### src/rtl/spike_rate_decoder.sv
// Spike-rate decoder: counts rising spike edges over back-to-back windows and
// measures the inter-spike interval between the two most recent edges.
module spike_rate_decoder #(
    parameter int WIN_W = 8,
    parameter int CNT_W = 8
) (
    input  logic             clk,
    input  logic             reset_n,
    input  logic             spike,
    input  logic             enable,
    input  logic [WIN_W-1:0] window_len,
    output logic [CNT_W-1:0] rate,
    output logic             rate_valid,
    input  logic             rate_ready,
    output logic [CNT_W-1:0] isi,
    output logic             isi_valid,
    output logic             overrun
);

    typedef enum logic {IDLE, COUNT} state_t;

    localparam logic [CNT_W-1:0] CNT_MAX = {CNT_W{1'b1}};

    state_t           r_state, w_state_nxt;
    logic             r_spike_q;
    logic [WIN_W-1:0] r_win_cnt, w_win_nxt;
    logic [CNT_W-1:0] r_spike_cnt, w_cnt_nxt;
    logic [CNT_W-1:0] r_rate, r_isi, r_isi_timer;
    logic             r_rate_valid, r_isi_valid, r_overrun, r_isi_armed;

    logic             w_edge, w_done;
    logic [WIN_W-1:0] w_win_load;
    logic [CNT_W-1:0] w_cnt_edge;

    assign w_edge     = spike & ~r_spike_q;
    assign w_win_load = (window_len == '0) ? WIN_W'(1) : window_len;
    // Count including this cycle's edge, saturating.
    assign w_cnt_edge = (w_edge && r_spike_cnt != CNT_MAX) ? r_spike_cnt + CNT_W'(1)
                                                           : r_spike_cnt;

    always_comb begin
        w_state_nxt = r_state;
        w_win_nxt   = r_win_cnt;
        w_cnt_nxt   = r_spike_cnt;
        w_done      = 1'b0;
        case (r_state)
            IDLE: begin
                if (enable) begin
                    w_win_nxt   = w_win_load;
                    w_cnt_nxt   = '0;
                    w_state_nxt = COUNT;
                end
            end
            COUNT: begin
                if (r_win_cnt == WIN_W'(1)) begin
                    // Final cycle always completes; enable only picks restart vs idle.
                    w_done    = 1'b1;
                    w_cnt_nxt = '0;
                    if (enable) begin
                        w_win_nxt = w_win_load;
                    end else begin
                        w_win_nxt   = '0;
                        w_state_nxt = IDLE;
                    end
                end else if (!enable) begin
                    w_win_nxt   = '0;
                    w_cnt_nxt   = '0;
                    w_state_nxt = IDLE;
                end else begin
                    w_win_nxt = r_win_cnt - WIN_W'(1);
                    w_cnt_nxt = w_cnt_edge;
                end
            end
            default: w_state_nxt = IDLE;
        endcase
    end

    always_ff @(posedge clk or negedge reset_n) begin
        if (!reset_n) begin
            r_state      <= IDLE;
            r_spike_q    <= 1'b0;
            r_win_cnt    <= '0;
            r_spike_cnt  <= '0;
            r_rate       <= '0;
            r_rate_valid <= 1'b0;
            r_overrun    <= 1'b0;
        end else begin
            r_state     <= w_state_nxt;
            r_spike_q   <= spike;
            r_win_cnt   <= w_win_nxt;
            r_spike_cnt <= w_cnt_nxt;
            if (w_done) begin
                r_rate       <= w_cnt_edge;
                r_rate_valid <= 1'b1;
                if (r_rate_valid && !rate_ready) r_overrun <= 1'b1;
            end else if (r_rate_valid && rate_ready) begin
                r_rate_valid <= 1'b0;
            end
        end
    end

    // ISI runs independently of the window FSM; the first edge only arms it.
    always_ff @(posedge clk or negedge reset_n) begin
        if (!reset_n) begin
            r_isi_timer <= '0;
            r_isi       <= '0;
            r_isi_valid <= 1'b0;
            r_isi_armed <= 1'b0;
        end else if (w_edge) begin
            r_isi_armed <= 1'b1;
            r_isi_timer <= CNT_W'(1);
            if (r_isi_armed) begin
                r_isi       <= r_isi_timer;
                r_isi_valid <= 1'b1;
            end
        end else if (r_isi_armed && r_isi_timer != CNT_MAX) begin
            r_isi_timer <= r_isi_timer + CNT_W'(1);
        end
    end

    assign rate       = r_rate;
    assign rate_valid = r_rate_valid;
    assign isi        = r_isi;
    assign isi_valid  = r_isi_valid;
    assign overrun    = r_overrun;

endmodule

### config.mk
export PLATFORM = ihp-sg13g2
export DESIGN_NAME = spike_rate_decoder
export DESIGN_NICKNAME = d
export VERILOG_FILES = /design/src/rtl/spike_rate_decoder.sv
export SDC_FILE = /design/constraint.sdc
export NUM_CORES = 1
export LEC_CHECK = 0
export BUFFER_PORTS_ARGS = -buffer_cell sg13g2_buf_2
export CELL_PAD_IN_SITES_DETAIL_PLACEMENT = 0
export CELL_PAD_IN_SITES_GLOBAL_PLACEMENT = 1
export CORE_ASPECT_RATIO = 0.75
export CORE_MARGIN = 25
export CORE_UTILIZATION = 45
export CTS_CLUSTER_DIAMETER = 200
export CTS_CLUSTER_SIZE = 8
export DETAILED_ROUTE_END_ITERATION = 10
export GPL_TIMING_DRIVEN = 0
export PLACE_DENSITY_LB_ADDON = 0.1
export SLEW_MARGIN = 25
export SYNTH_ARGS = -nofsm -noshare
export SYNTH_HDL_FRONTEND = slang
export SYNTH_SLANG_ARGS = --single-unit
### constraint.sdc
create_clock -name clk -period 2.4 [get_ports clk]
set_clock_uncertainty 0.05 [all_clocks]
set_input_delay 0.36 -clock clk [delete_from_list [all_inputs] [get_ports clk]]
set_output_delay 0.36 -clock clk [all_outputs]
set_load 0.05 [all_outputs]
==> results of run 1 <==
## registers in the layout (all words and copies together), names as in the netlist, 8 cells and up
register,cells
rate,8
r_isi_timer,8
r_win_cnt,8
r_spike_cnt,8
isi,8
## how the worst max path moves through the flow
stage / slack [ns] / to / cells after the start
floorplan: 1.10 / rate[6] / 6
global placement: 0.92 / r_spike_cnt[6] / 6
detailed placement: 0.77 / r_spike_cnt[1] / 7
CTS: 0.94 / r_spike_cnt[1] / 6
global route: 0.78 / r_spike_cnt[5] / 6
finish: 0.96 / r_spike_cnt[5] / 6
## stage by stage
step | instances | setup slack, ns
finish | 280 | 0.958
global route | 280 | 0.781
CTS | 280 | 0.940
detailed placement | 269 | 0.766
global placement | 256 | 0.920
floorplan | 225 | 1.10
## logic make-up (layout without fill, tap and decap cells)
family | Yosys count | after routing | synth area share
AOI/OAI and AO/OA | 54 | 54 | 0.133
xor gates and xnor gates | 4 | 4 | 0.0146
buffers and inverters | 18 | 73 | 0.0301
DFF | 46 | 46 | 0.567
muxes | 10 | 10 | 0.0457
and+or+nand+nor | 93 | 93 | 0.210
## final cells by class
cell class / instances / share of cell area
Clock buffer: 9 / 0.0291
Inverter: 11 / 0.0133
Buffer: 7 / 0.0133
Sequential cell: 46 / 0.502
Clock inverter: 2 / 0.00242
Timing Repair Buffer: 44 / 0.0836
Multi-Input combinational cell: 161 / 0.356
## cells in the final DEF, fill, tap and decap left out, types with 2 or more instances in the layout
| cell type | Yosys | final |
|---|---|---|
| dfrbpq_1 | 46 | 46 |
| buf_2 | 1 | 32 |
| nand2_1 | 26 | 26 |
| o21ai_1 | 24 | 24 |
| nor2_1 | 20 | 20 |
| a21oi_1 | 19 | 19 |
| buf_1 | 5 | 18 |
| inv_1 | 11 | 13 |
| mux2_1 | 10 | 10 |
| buf_4 | 1 | 10 |
| and2_1 | 9 | 9 |
| nand3_1 | 7 | 7 |
| nor3_1 | 5 | 5 |
| a22oi_1 | 5 | 5 |
| and4_1 | 4 | 4 |
| nand4_1 | 4 | 4 |
| xor2_1 | 3 | 3 |
| or2_1 | 3 | 3 |
| nand2b_1 | 3 | 3 |
| a221oi_1 | 3 | 3 |
| nor2b_1 | 2 | 2 |
| nand3b_1 | 2 | 2 |
| or4_1 | 2 | 2 |
| a21o_1 | 2 | 2 |
| nor4_1 | 2 | 2 |
## power groups by stage
stage               Clock, mW  Sequential [mW]  Combinational, mW
floorplan                   0             1.44              0.136
global placement            0             1.30              0.399
detailed placement          0             1.30              0.404
CTS                     0.319             1.29              0.406
global route            0.349             1.31              0.437
finish                  0.306             1.29              0.398
## worst max-delay path, stage by stage, from the launching register on
cell,delay (ns)
dfrbpq_1,0.25
nand2_1,0.23
nor2_1,0.28
buf_2,0.16
buf_1,0.17
nand2_1,0.08
a22oi_1,0.09
## layer usage
layer / share of wire / up-vias / track usage
Metal5: 0 / - / 0
Metal4: 0.0065 / 0 / 0
Metal3: 0.50 / 12 / 0.0826
Metal2: 0.49 / 791 / 0.111
Metal1: - / 933 / -
==> out/qor.csv, run 1 <==
stage,metric,value,unit
outcome,status,"complete, no violations",
critical_path,regToRegSetupSlack,0.96,ns
final_layout,fin_nets,293,
hold_path,hold_path_class,primary input to register,
sta,drv_slew,0,
sta,setup_violations,0,
die,dieArea,0.0208,mm2
routing,drt-metal2-wl,3.37,mm
hold_path,hold_end,r_spike_q,
die,die_y,131,um
final_layout,layout.area.seq,0.00225,mm2
sta,hold_violations,0,
routing,dr_wl_metal4,45,um
clocking,clock_tree.root_cell,buf_4,
routing,totalWireLength,6.88,mm
sta,fin_crit,1.44,ns
hold_path,min_from,spike,
yosys,synthTopCellsByCount,"46 x dfrbpq_1, 26 x nand2_1, 24 x o21ai_1",
clocking,postCtsSetupRepairBufs,0,
pwr,p_comb_frac,0.200,
run,drv_cap,0,
final_layout,fin_area,0.00449,mm2
routing,vias_per_cell,6.20,
sta,rsz0062_at_grt,no,
critical_path,crit_path_end_kind,register,
global_route,grt_max_degree,9,
sta,tightest_slew,0.336,ns
global_route,grtUsageTotal,0.0476,
yosys,synth.distinct_cells,31,
routing,drc,0,
critical_path,crit_fanout,8,
global_route,first_global_vias,1865,
pwr,pwr-share-seq,0.647,
pwr,p_leak,278,nW
final_layout,area_delta_synth_final,13.0,%
clocking,clock_sinks,46,
die,num_io_pins,32,
final_layout,drive_above_1_share,0.164,
routing,final_antenna_net_count,0,
yosys,ys_seq_area_frac,0.567,
routing,dr_wl_metal3,3.46,mm
global_route,grt_pass1_wl,11.3,mm
pwr,power_density,444,mW/mm2
critical_path,r2r.worst_path.cells,6,
sta,relSlewSlack,0.866,
critical_path,setup.worst_path.start,r_state,
critical_path,worstReg2RegEnd,r_spike_cnt[5],
final_layout,n_fill_cell,477,
yosys,ys_warn_count,1,
pwr,p_sw,0.498,mW
global_route,grt_overflow,0,
final_layout,multi_input_area,0.00160,mm2
hold_path,holdPathStages,1,
routing,drtPass1Iterations,4,
final_layout,post-route-util,0.524,
global_route,antenna_found_initial,0,
yosys,synth_most_common_cell,dfrbpq_1,
routing,dr_total_vias,1736,
yosys,syn_area,0.00397,mm2
sta,max_freq,694,MHz
die,initial_core_util,0.463,
critical_path,crit_required,2.45,ns
die,die_w,159,um
clocking,clockBufferDepth,2,
final_layout,antenna_cells,0,
die,core_area,0.00857,mm2
pwr,power,1.99,mW
pwr,internal_power,1.50,mW
pwr,p_sw_frac,0.250,
sta,fin_setup_tns,0,ns
clocking,htree_levels,3,
yosys,synthCells,225,
placed_design,place.gp.congestion,0.483,
pwr,vdd_drop_max,3.13,mV
yosys,synth_top_area_cell,dfrbpq_1,
pwr,power_frac_clock,0.153,
clocking,holdBufCountCts,0,
yosys,synth_top_area_frac,0.567,
yosys,ys.flop_type,dfrbpq_1,
sta,drv_fanout,0,
yosys,syn_nets,238,
critical_path,worst_ep_arrival_time,1.50,ns
clocking,cts_tree,done,
yosys,ys_seq_elements,46,
yosys,synth_area_leaders,"dfrbpq_1 57%, o21ai_1 5.5%, nand2_1 4.7%",
placed_design,dpl.hpwl,5.18,mm
clocking,cts_buffers,9,
critical_path,worstSetupStartpointType,register,
die,num_tap_cells,0,
yosys,synth_area_per_cell,17.7,um2
placed_design,numPortBuffers,31,
clocking,post_cts_resized,0,
clocking,clkTransAtPathRegs,0.05,ns
sta,fin_crit_sh,0.601,
sta,holdWs,0.168,ns
routing,wl_per_cell,24.6,um
critical_path,rr_startpoint,r_state,
critical_path,path_class,register to register,
routing,drt_iter0_drc,67,
clocking,clk_latency,0.23,ns
die,rows,21,
placed_design,placed_area,0.00435,mm2
(Power assumes the default switching activity.)
==> run 2: changes to the inputs <==
- clock period: 2.4 -> 1.4 ns (I/O delays scaled with it)
==> run 2 against run 1 <==
  * First-iteration DRC count shrank 18%
  * Final cell count grew 2.1%
  * Sequential power grew 71%
  * Cell area grew 1.4%
  * Via count grew 1.5%
  * Sequential share of layout area shrank 0.68 points
  * Critical path depth is the same
  * Critical endpoint is now rate[3]
  * Largest cell class unchanged
  * Highest routed layer unchanged
==> out/qor.csv, run 2 (synthesized netlist as in run 1, its figures left out) <==
stage,metric,value,unit,change
global_route,first_global_vias,1862,,"was 1,865"
placed_design,dp_slack,-0.0841,ns,was 0.766 ns
critical_path,setup.worst_path.start,r_win_cnt[3],,was r_state
critical_path,worstSetupStartpointType,register,,unchanged
placed_design,dpl.hpwl,5.18,mm,unchanged
clocking,clock_sinks,46,,unchanged
critical_path,path_class,register to register,,unchanged
sta,setup_violations,0,,unchanged
critical_path,crit_required,1.46,ns,was 2.45 ns
pwr,p_leak,275,nW,was 278 nW
final_layout,mostFrequentLayoutCell,dfrbpq_1,,unchanged
sta,fin_crit_sh,0.960,,was 0.601
global_route,grtUsageTotal,0.0476,,unchanged
global_route,grt_util_metal3,0.0826,,unchanged
clocking,clkTransAtPathRegs,0.05,ns,about the same
pwr,power_density,754,mW/mm2,was 444 mW/mm2
critical_path,rr_startpoint,r_win_cnt[3],,was r_state
global_route,grt.busiest_layer,Metal2,,unchanged
die,die_w,159,um,unchanged
global_route,grt_use_metal2,0.111,,unchanged
clocking,cts_buffers,9,,unchanged
clocking,htree_levels,3,,unchanged
routing,dr_wl_metal4,35,um,was 45 um
clocking,cts_tree,done,,unchanged
routing,vias_per_cell,6.16,,was 6.20
critical_path,worst_ep_arrival_time,1.40,ns,was 1.50 ns
hold_path,hold_path_class,primary input to register,,unchanged
sta,drv_fanout,0,,unchanged
clocking,clockBufferDepth,2,,unchanged
outcome,status,"complete, no violations",,unchanged
placed_design,numPortBuffers,31,,unchanged
routing,dr_total_vias,1762,,"was 1,736"
die,core_area,0.00857,mm2,unchanged
die,num_io_pins,32,,unchanged
pwr,vdd_drop_max,6.06,mV,was 3.13 mV
die,die_y,131,um,unchanged
die,initial_core_util,0.463,,unchanged
final_layout,fin_nets,299,,was 293
pwr,p_sw,0.861,mW,was 0.498 mW
run,drv_cap,0,,unchanged
routing,final_antenna_net_count,0,,unchanged
sta,fin_crit,1.34,ns,was 1.44 ns
pwr,internal_power,2.57,mW,was 1.50 mW
sta,setup_ws,0.0553,ns,was 0.958 ns
final_layout,area_delta_synth_final,14.6,%,was 13.0%
global_route,grt_max_degree,9,,unchanged
final_layout,antenna_cells,0,,unchanged
routing,totalWireLength,7.08,mm,was 6.88 mm
critical_path,crit_path_end_kind,register,,unchanged
global_route,grt_overflow,0,,unchanged
routing,drtPass1Iterations,4,,unchanged
routing,drt-metal2-wl,3.56,mm,was 3.37 mm
sta,relSlewSlack,0.864,,was 0.866
final_layout,drive_above_1_share,0.171,,was 0.164
critical_path,crit_fanout,8,,unchanged
sta,max_freq,744,MHz,was 694 MHz
clocking,clock_tree.root_cell,buf_4,,unchanged
die,dieArea,0.0208,mm2,unchanged
die,rows,21,,unchanged
placed_design,place.gp.congestion,0.483,,unchanged
global_route,antenna_found_initial,0,,unchanged
sta,hold_violations,0,,unchanged
sta,tightest_slew,0.340,ns,was 0.336 ns
routing,drc,0,,unchanged
pwr,pwr-share-seq,0.645,,was 0.647
routing,drt_iter0_drc,55,,was 67
global_route,grt_pass1_wl,11.3,mm,about the same
die,num_tap_cells,0,,unchanged
hold_path,min_from,enable,,was spike
clocking,clk_latency,0.23,ns,about the same
pwr,p_comb_frac,0.202,,was 0.200
pwr,power_frac_clock,0.153,,about the same
sta,drv_slew,0,,unchanged
sta,holdWs,0.0462,ns,was 0.168 ns
routing,dr_wl_metal3,3.49,mm,was 3.46 mm
routing,wl_per_cell,24.8,um,was 24.6 um
global_route,metal4_usage,0,,unchanged
final_layout,final_cell_mix,"46 x dfrbpq_1, 32 x buf_2, 25 x nand2_1",,"was 46 x dfrbpq_1, 32 x buf_2, 26 x nand2_1"
pwr,p_sw_frac,0.251,,was 0.250
==> run 2: changes by cell type in the layout (fill, tap and decap cells not counted) <==
| cell | before | now |
|---|---|---|
| dlygate4sd3_1 | 0 | 1 |
| nand2_2 | 1 | 2 |
| buf_1 | 18 | 23 |
| nand2_1 | 26 | 25 |
| and4_1 | 4 | 3 |
| nor2_1 | 20 | 19 |
| and4_2 | 0 | 1 |
| nor2_2 | 0 | 1 |
==> run 2: critical path, cell delays in order, from the launching register on <==
cell and delay (ns):
dfrbpq_1 0.21, nor4_2 0.21, and4_2 0.26, nand2_2 0.10, buf_1 0.12, buf_1 0.16, o21ai_1 0.11
==> run 2: final cells by class <==
| cell class | instances | area [um2] |
|---|---|---|
| Fill cell | 478 | 4020 |
| Sequential cell | 46 | 2250 |
| Multi-Input combinational cell | 161 | 1610 |
| Timing Repair Buffer | 50 | 428 |
| Clock buffer | 9 | 131 |
| Buffer | 7 | 59.9 |
| Inverter | 11 | 59.9 |
| Clock inverter | 2 | 10.9 |
==> run 2: through the flow <==
stage	utilization	total power, mW	cell area (um2)	instances	TNS [ns]
finish	0.531	3.43	4550	286	0
global route	0.531	3.60	4550	286	-0.266
CTS	0.524	3.46	4490	280	0
detailed placement	0.507	2.93	4350	269	-0.533
global placement	0.496	2.92	4250	256	0
floorplan	-	2.70	3970	225	0
==> run 2: worst paths after layout <==
kind                            slack [ns]      end  depth (start not counted)
max in group asynchronous             0.60  rate[3]                          4
min in group asynchronous             0.40  rate[5]                          3
worst min register to register        0.23  overrun                          2
worst max register to register        0.06  rate[3]                          6
worst min-delay path                  0.05  r_state                          1
worst max-delay path                  0.06  rate[3]                          6
==> run 2: repair_timing <==
item | in CTS | in global routing
endpoints found under the hold margin | 0 | 1
pin swaps | 0 | 1
hold buffers | 0 | 1
setup endpoints to repair | 6 | 13
setup buffers | 0 | 5
resized for setup | 1 | 2
==> run 2: power groups by stage <==
stage               clock [mW]  combinational [mW]  sequential (mW)
CTS                      0.546               0.697             2.21
global placement             0               0.684             2.23
detailed placement           0               0.693             2.24
finish                   0.524               0.693             2.21
floorplan                    0               0.232             2.46
global route             0.598               0.761             2.24
==> run 2: metal layers <==
| layer | up-vias | share of wire |
|---|---|---|
| Metal5 | - | 0 |
| Metal4 | 0 | 0.0049 |
| Metal3 | 13 | 0.49 |
| Metal2 | 802 | 0.50 |
| Metal1 | 947 | - |
==> run 3: changes to the inputs <==
- CORE_UTILIZATION: 45 -> 46
- HOLD_SLACK_MARGIN: default -> 0.03
- SKIP_CTS_REPAIR_TIMING: default -> 1
==> run 3 against run 2 <==
  * Routed wire length rose by 0.66%
  * First-iteration DRC count rose by 120%
  * Critical path depth rose by 2
  * Die area fell by 1.4%
  * Sequential cell count did not move
  * Sequential share of layout area fell by 0.25 points
  * Global-route usage rose by 0.28 points
  * Final cell count rose by 0.70%
  * Non-clock buffer count rose by 2
==> out/qor.csv, run 3 (synthesized netlist as in run 1, its figures left out) <==
stage,metric,value,unit,change
outcome,status,"complete, no violations",,unchanged
placed_design,dpl.hpwl,5.32,mm,was 5.18 mm
routing,totalWireLength,7.13,mm,was 7.08 mm
global_route,grt_pass1_wl,11.5,mm,was 11.3 mm
die,die_y,130,um,was 131 um
final_layout,mostFrequentLayoutCell,dfrbpq_1,,unchanged
routing,drc,0,,unchanged
critical_path,crit_required,1.46,ns,about the same
global_route,antenna_found_initial,0,,unchanged
sta,drv_slew,0,,unchanged
placed_design,numPortBuffers,31,,unchanged
placed_design,place.gp.congestion,0.514,,was 0.483
pwr,vdd_drop_max,6.13,mV,was 6.06 mV
die,core_area,0.00806,mm2,was 0.00857 mm2
run,drv_cap,0,,unchanged
clocking,cts_buffers,9,,unchanged
routing,final_antenna_net_count,0,,unchanged
critical_path,crit_top_cell,buf_2,,was buf_1
critical_path,cpMaxStageDelayCell,dfrbpq_2,,was and4_2
final_layout,layout.area.seq,0.00226,mm2,was 0.00225 mm2
final_layout,drive_above_1_share,0.177,,was 0.171
sta,fin_crit_sh,0.914,,was 0.960
routing,dr_wl_metal3,3.45,mm,was 3.49 mm
die,initial_core_util,0.493,,was 0.463
critical_path,worstSetupStartpointType,register,,unchanged
sta,setup_violations,0,,unchanged
final_layout,final_cell_mix,"45 x dfrbpq_1, 34 x buf_2, 25 x nand2_1",,"was 46 x dfrbpq_1, 32 x buf_2, 25 x nand2_1"
routing,drt_iter0_drc,123,,was 55
global_route,first_global_vias,1863,,"was 1,862"
routing,dr_total_vias,1763,,"was 1,762"
sta,hold_violations,0,,unchanged
final_layout,fin_area,0.00458,mm2,was 0.00455 mm2
placed_design,placed_area,0.00434,mm2,was 0.00435 mm2
clocking,clock_tree.root_cell,buf_4,,unchanged
pwr,power_density,750,mW/mm2,was 754 mW/mm2
die,rows,20,,was 21
critical_path,path_class,register to register,,unchanged
final_layout,n_fill_cell,438,,was 478
clocking,clkTransAtPathRegs,0.04,ns,was 0.05 ns
die,num_io_pins,32,,unchanged
critical_path,crit_chain,"nor4_2, and4_1, buf_1, nor2_2, buf_2, buf_2, o21ai_1, a21oi_1",,"was nor4_2, and4_2, nand2_2, buf_1, buf_1, o21ai_1"
routing,wl_per_cell,24.8,um,about the same
sta,drv_fanout,0,,unchanged
critical_path,critical_path.max_stage_delay,0.21,ns,was 0.26 ns
routing,vias_per_cell,6.12,,was 6.16
hold_path,hold_path_class,primary input to register,,unchanged
critical_path,cpLargestDelayFamily,simple AND/OR/NAND/NOR gates,,unchanged
global_route,grtUsageTotal,0.0504,,was 0.0476
critical_path,crit_path_end_kind,register,,unchanged
die,num_tap_cells,0,,unchanged
clocking,clk_latency,0.23,ns,about the same
routing,dr_wl_metal4,91,um,was 35 um
final_layout,area_delta_synth_final,15.3,%,was 14.6%
die,dieArea,0.0205,mm2,was 0.0208 mm2
routing,drtPass1Iterations,4,,unchanged
sta,fin_crit,1.28,ns,was 1.34 ns
critical_path,path_buf_inv,3,,was 2
final_layout,fin_nets,301,,was 299
clocking,clockBufferDepth,2,,unchanged
global_route,grt_max_degree,9,,unchanged
critical_path,worst_ep_arrival_time,1.34,ns,was 1.40 ns
clocking,cts_tree,done,,unchanged
die,die_w,157,um,was 159 um
clocking,clock_sinks,46,,unchanged
critical_path,crit_fanout,8,,unchanged
clocking,htree_levels,3,,unchanged
final_layout,multi_input_area,0.00161,mm2,about the same
sta,tightest_slew,0.326,ns,was 0.340 ns
routing,drt-metal2-wl,3.59,mm,was 3.56 mm
final_layout,antenna_cells,0,,unchanged
global_route,grt_overflow,0,,unchanged
sta,holdWs,0.0873,ns,was 0.0462 ns
pwr,p_leak,241,nW,was 275 nW
sta,relSlewSlack,0.870,,was 0.864
sta,max_freq,782,MHz,was 744 MHz
## run 3: per-layer routing
metal   vias to the layer above  share of wire  track usage
Metal3                       25           0.48       0.0890
Metal4                        0          0.013            0
Metal1                      950              -            -
Metal5                        -              0            0
Metal2                      788           0.50        0.115
## run 3: final cells by class
type | count | area share
inverter | 11 | 0.0131
buffer | 7 | 0.0131
sequential | 46 | 0.492
clock inverter | 2 | 0.00238
timing repair buffer | 52 | 0.0994
multi-input combinational | 161 | 0.351
clock buffer | 9 | 0.0285
## run 3: worst min-delay path, cell delays in order
cell and delay [ns]:
buf_2 0.06, nand2_1 0.03, nand2_1 0.04
## run 3: worst paths after layout
kind | from | end | slack (ns) | cells past startpoint
max | r_win_cnt[5] | r_spike_cnt[6] | 0.12 | 8
min | window_len[7] | r_win_cnt[7] | 0.09 | 3
max reg2reg | r_win_cnt[5] | r_spike_cnt[6] | 0.12 | 8
min reg2reg | isi_valid | isi_valid | 0.23 | 1
max in group asynchronous | reset_n | isi[3] | 0.39 | 4
min in group asynchronous | reset_n | rate[6] | 0.27 | 2
## run 3: through the flow
| stage | power, mW | setup TNS (ns) | util | setup WS [ns] | cells |
|---|---|---|---|---|---|
| 6_report | 3.43 | 0 | 0.568 | 0.121 | 288 |
| 5_1_grt | 3.60 | -0.00216 | 0.568 | -0.00216 | 288 |
| 4_1_cts | 3.45 | -0.365 | 0.557 | -0.0723 | 279 |
| 3_5_place_dp | 2.93 | -0.605 | 0.539 | -0.0928 | 268 |
| 3_3_place_gp | 2.91 | 0 | 0.528 | 0.0555 | 256 |
| 2_1_floorplan | 2.70 | 0 | - | 0.245 | 225 |
## run 3: report_power, final
part	internal, mW	switching, mW	total [mW]
clock network	0.240	0.279	0.520
logic	0.238	0.462	0.700
registers	2.10	0.114	2.21
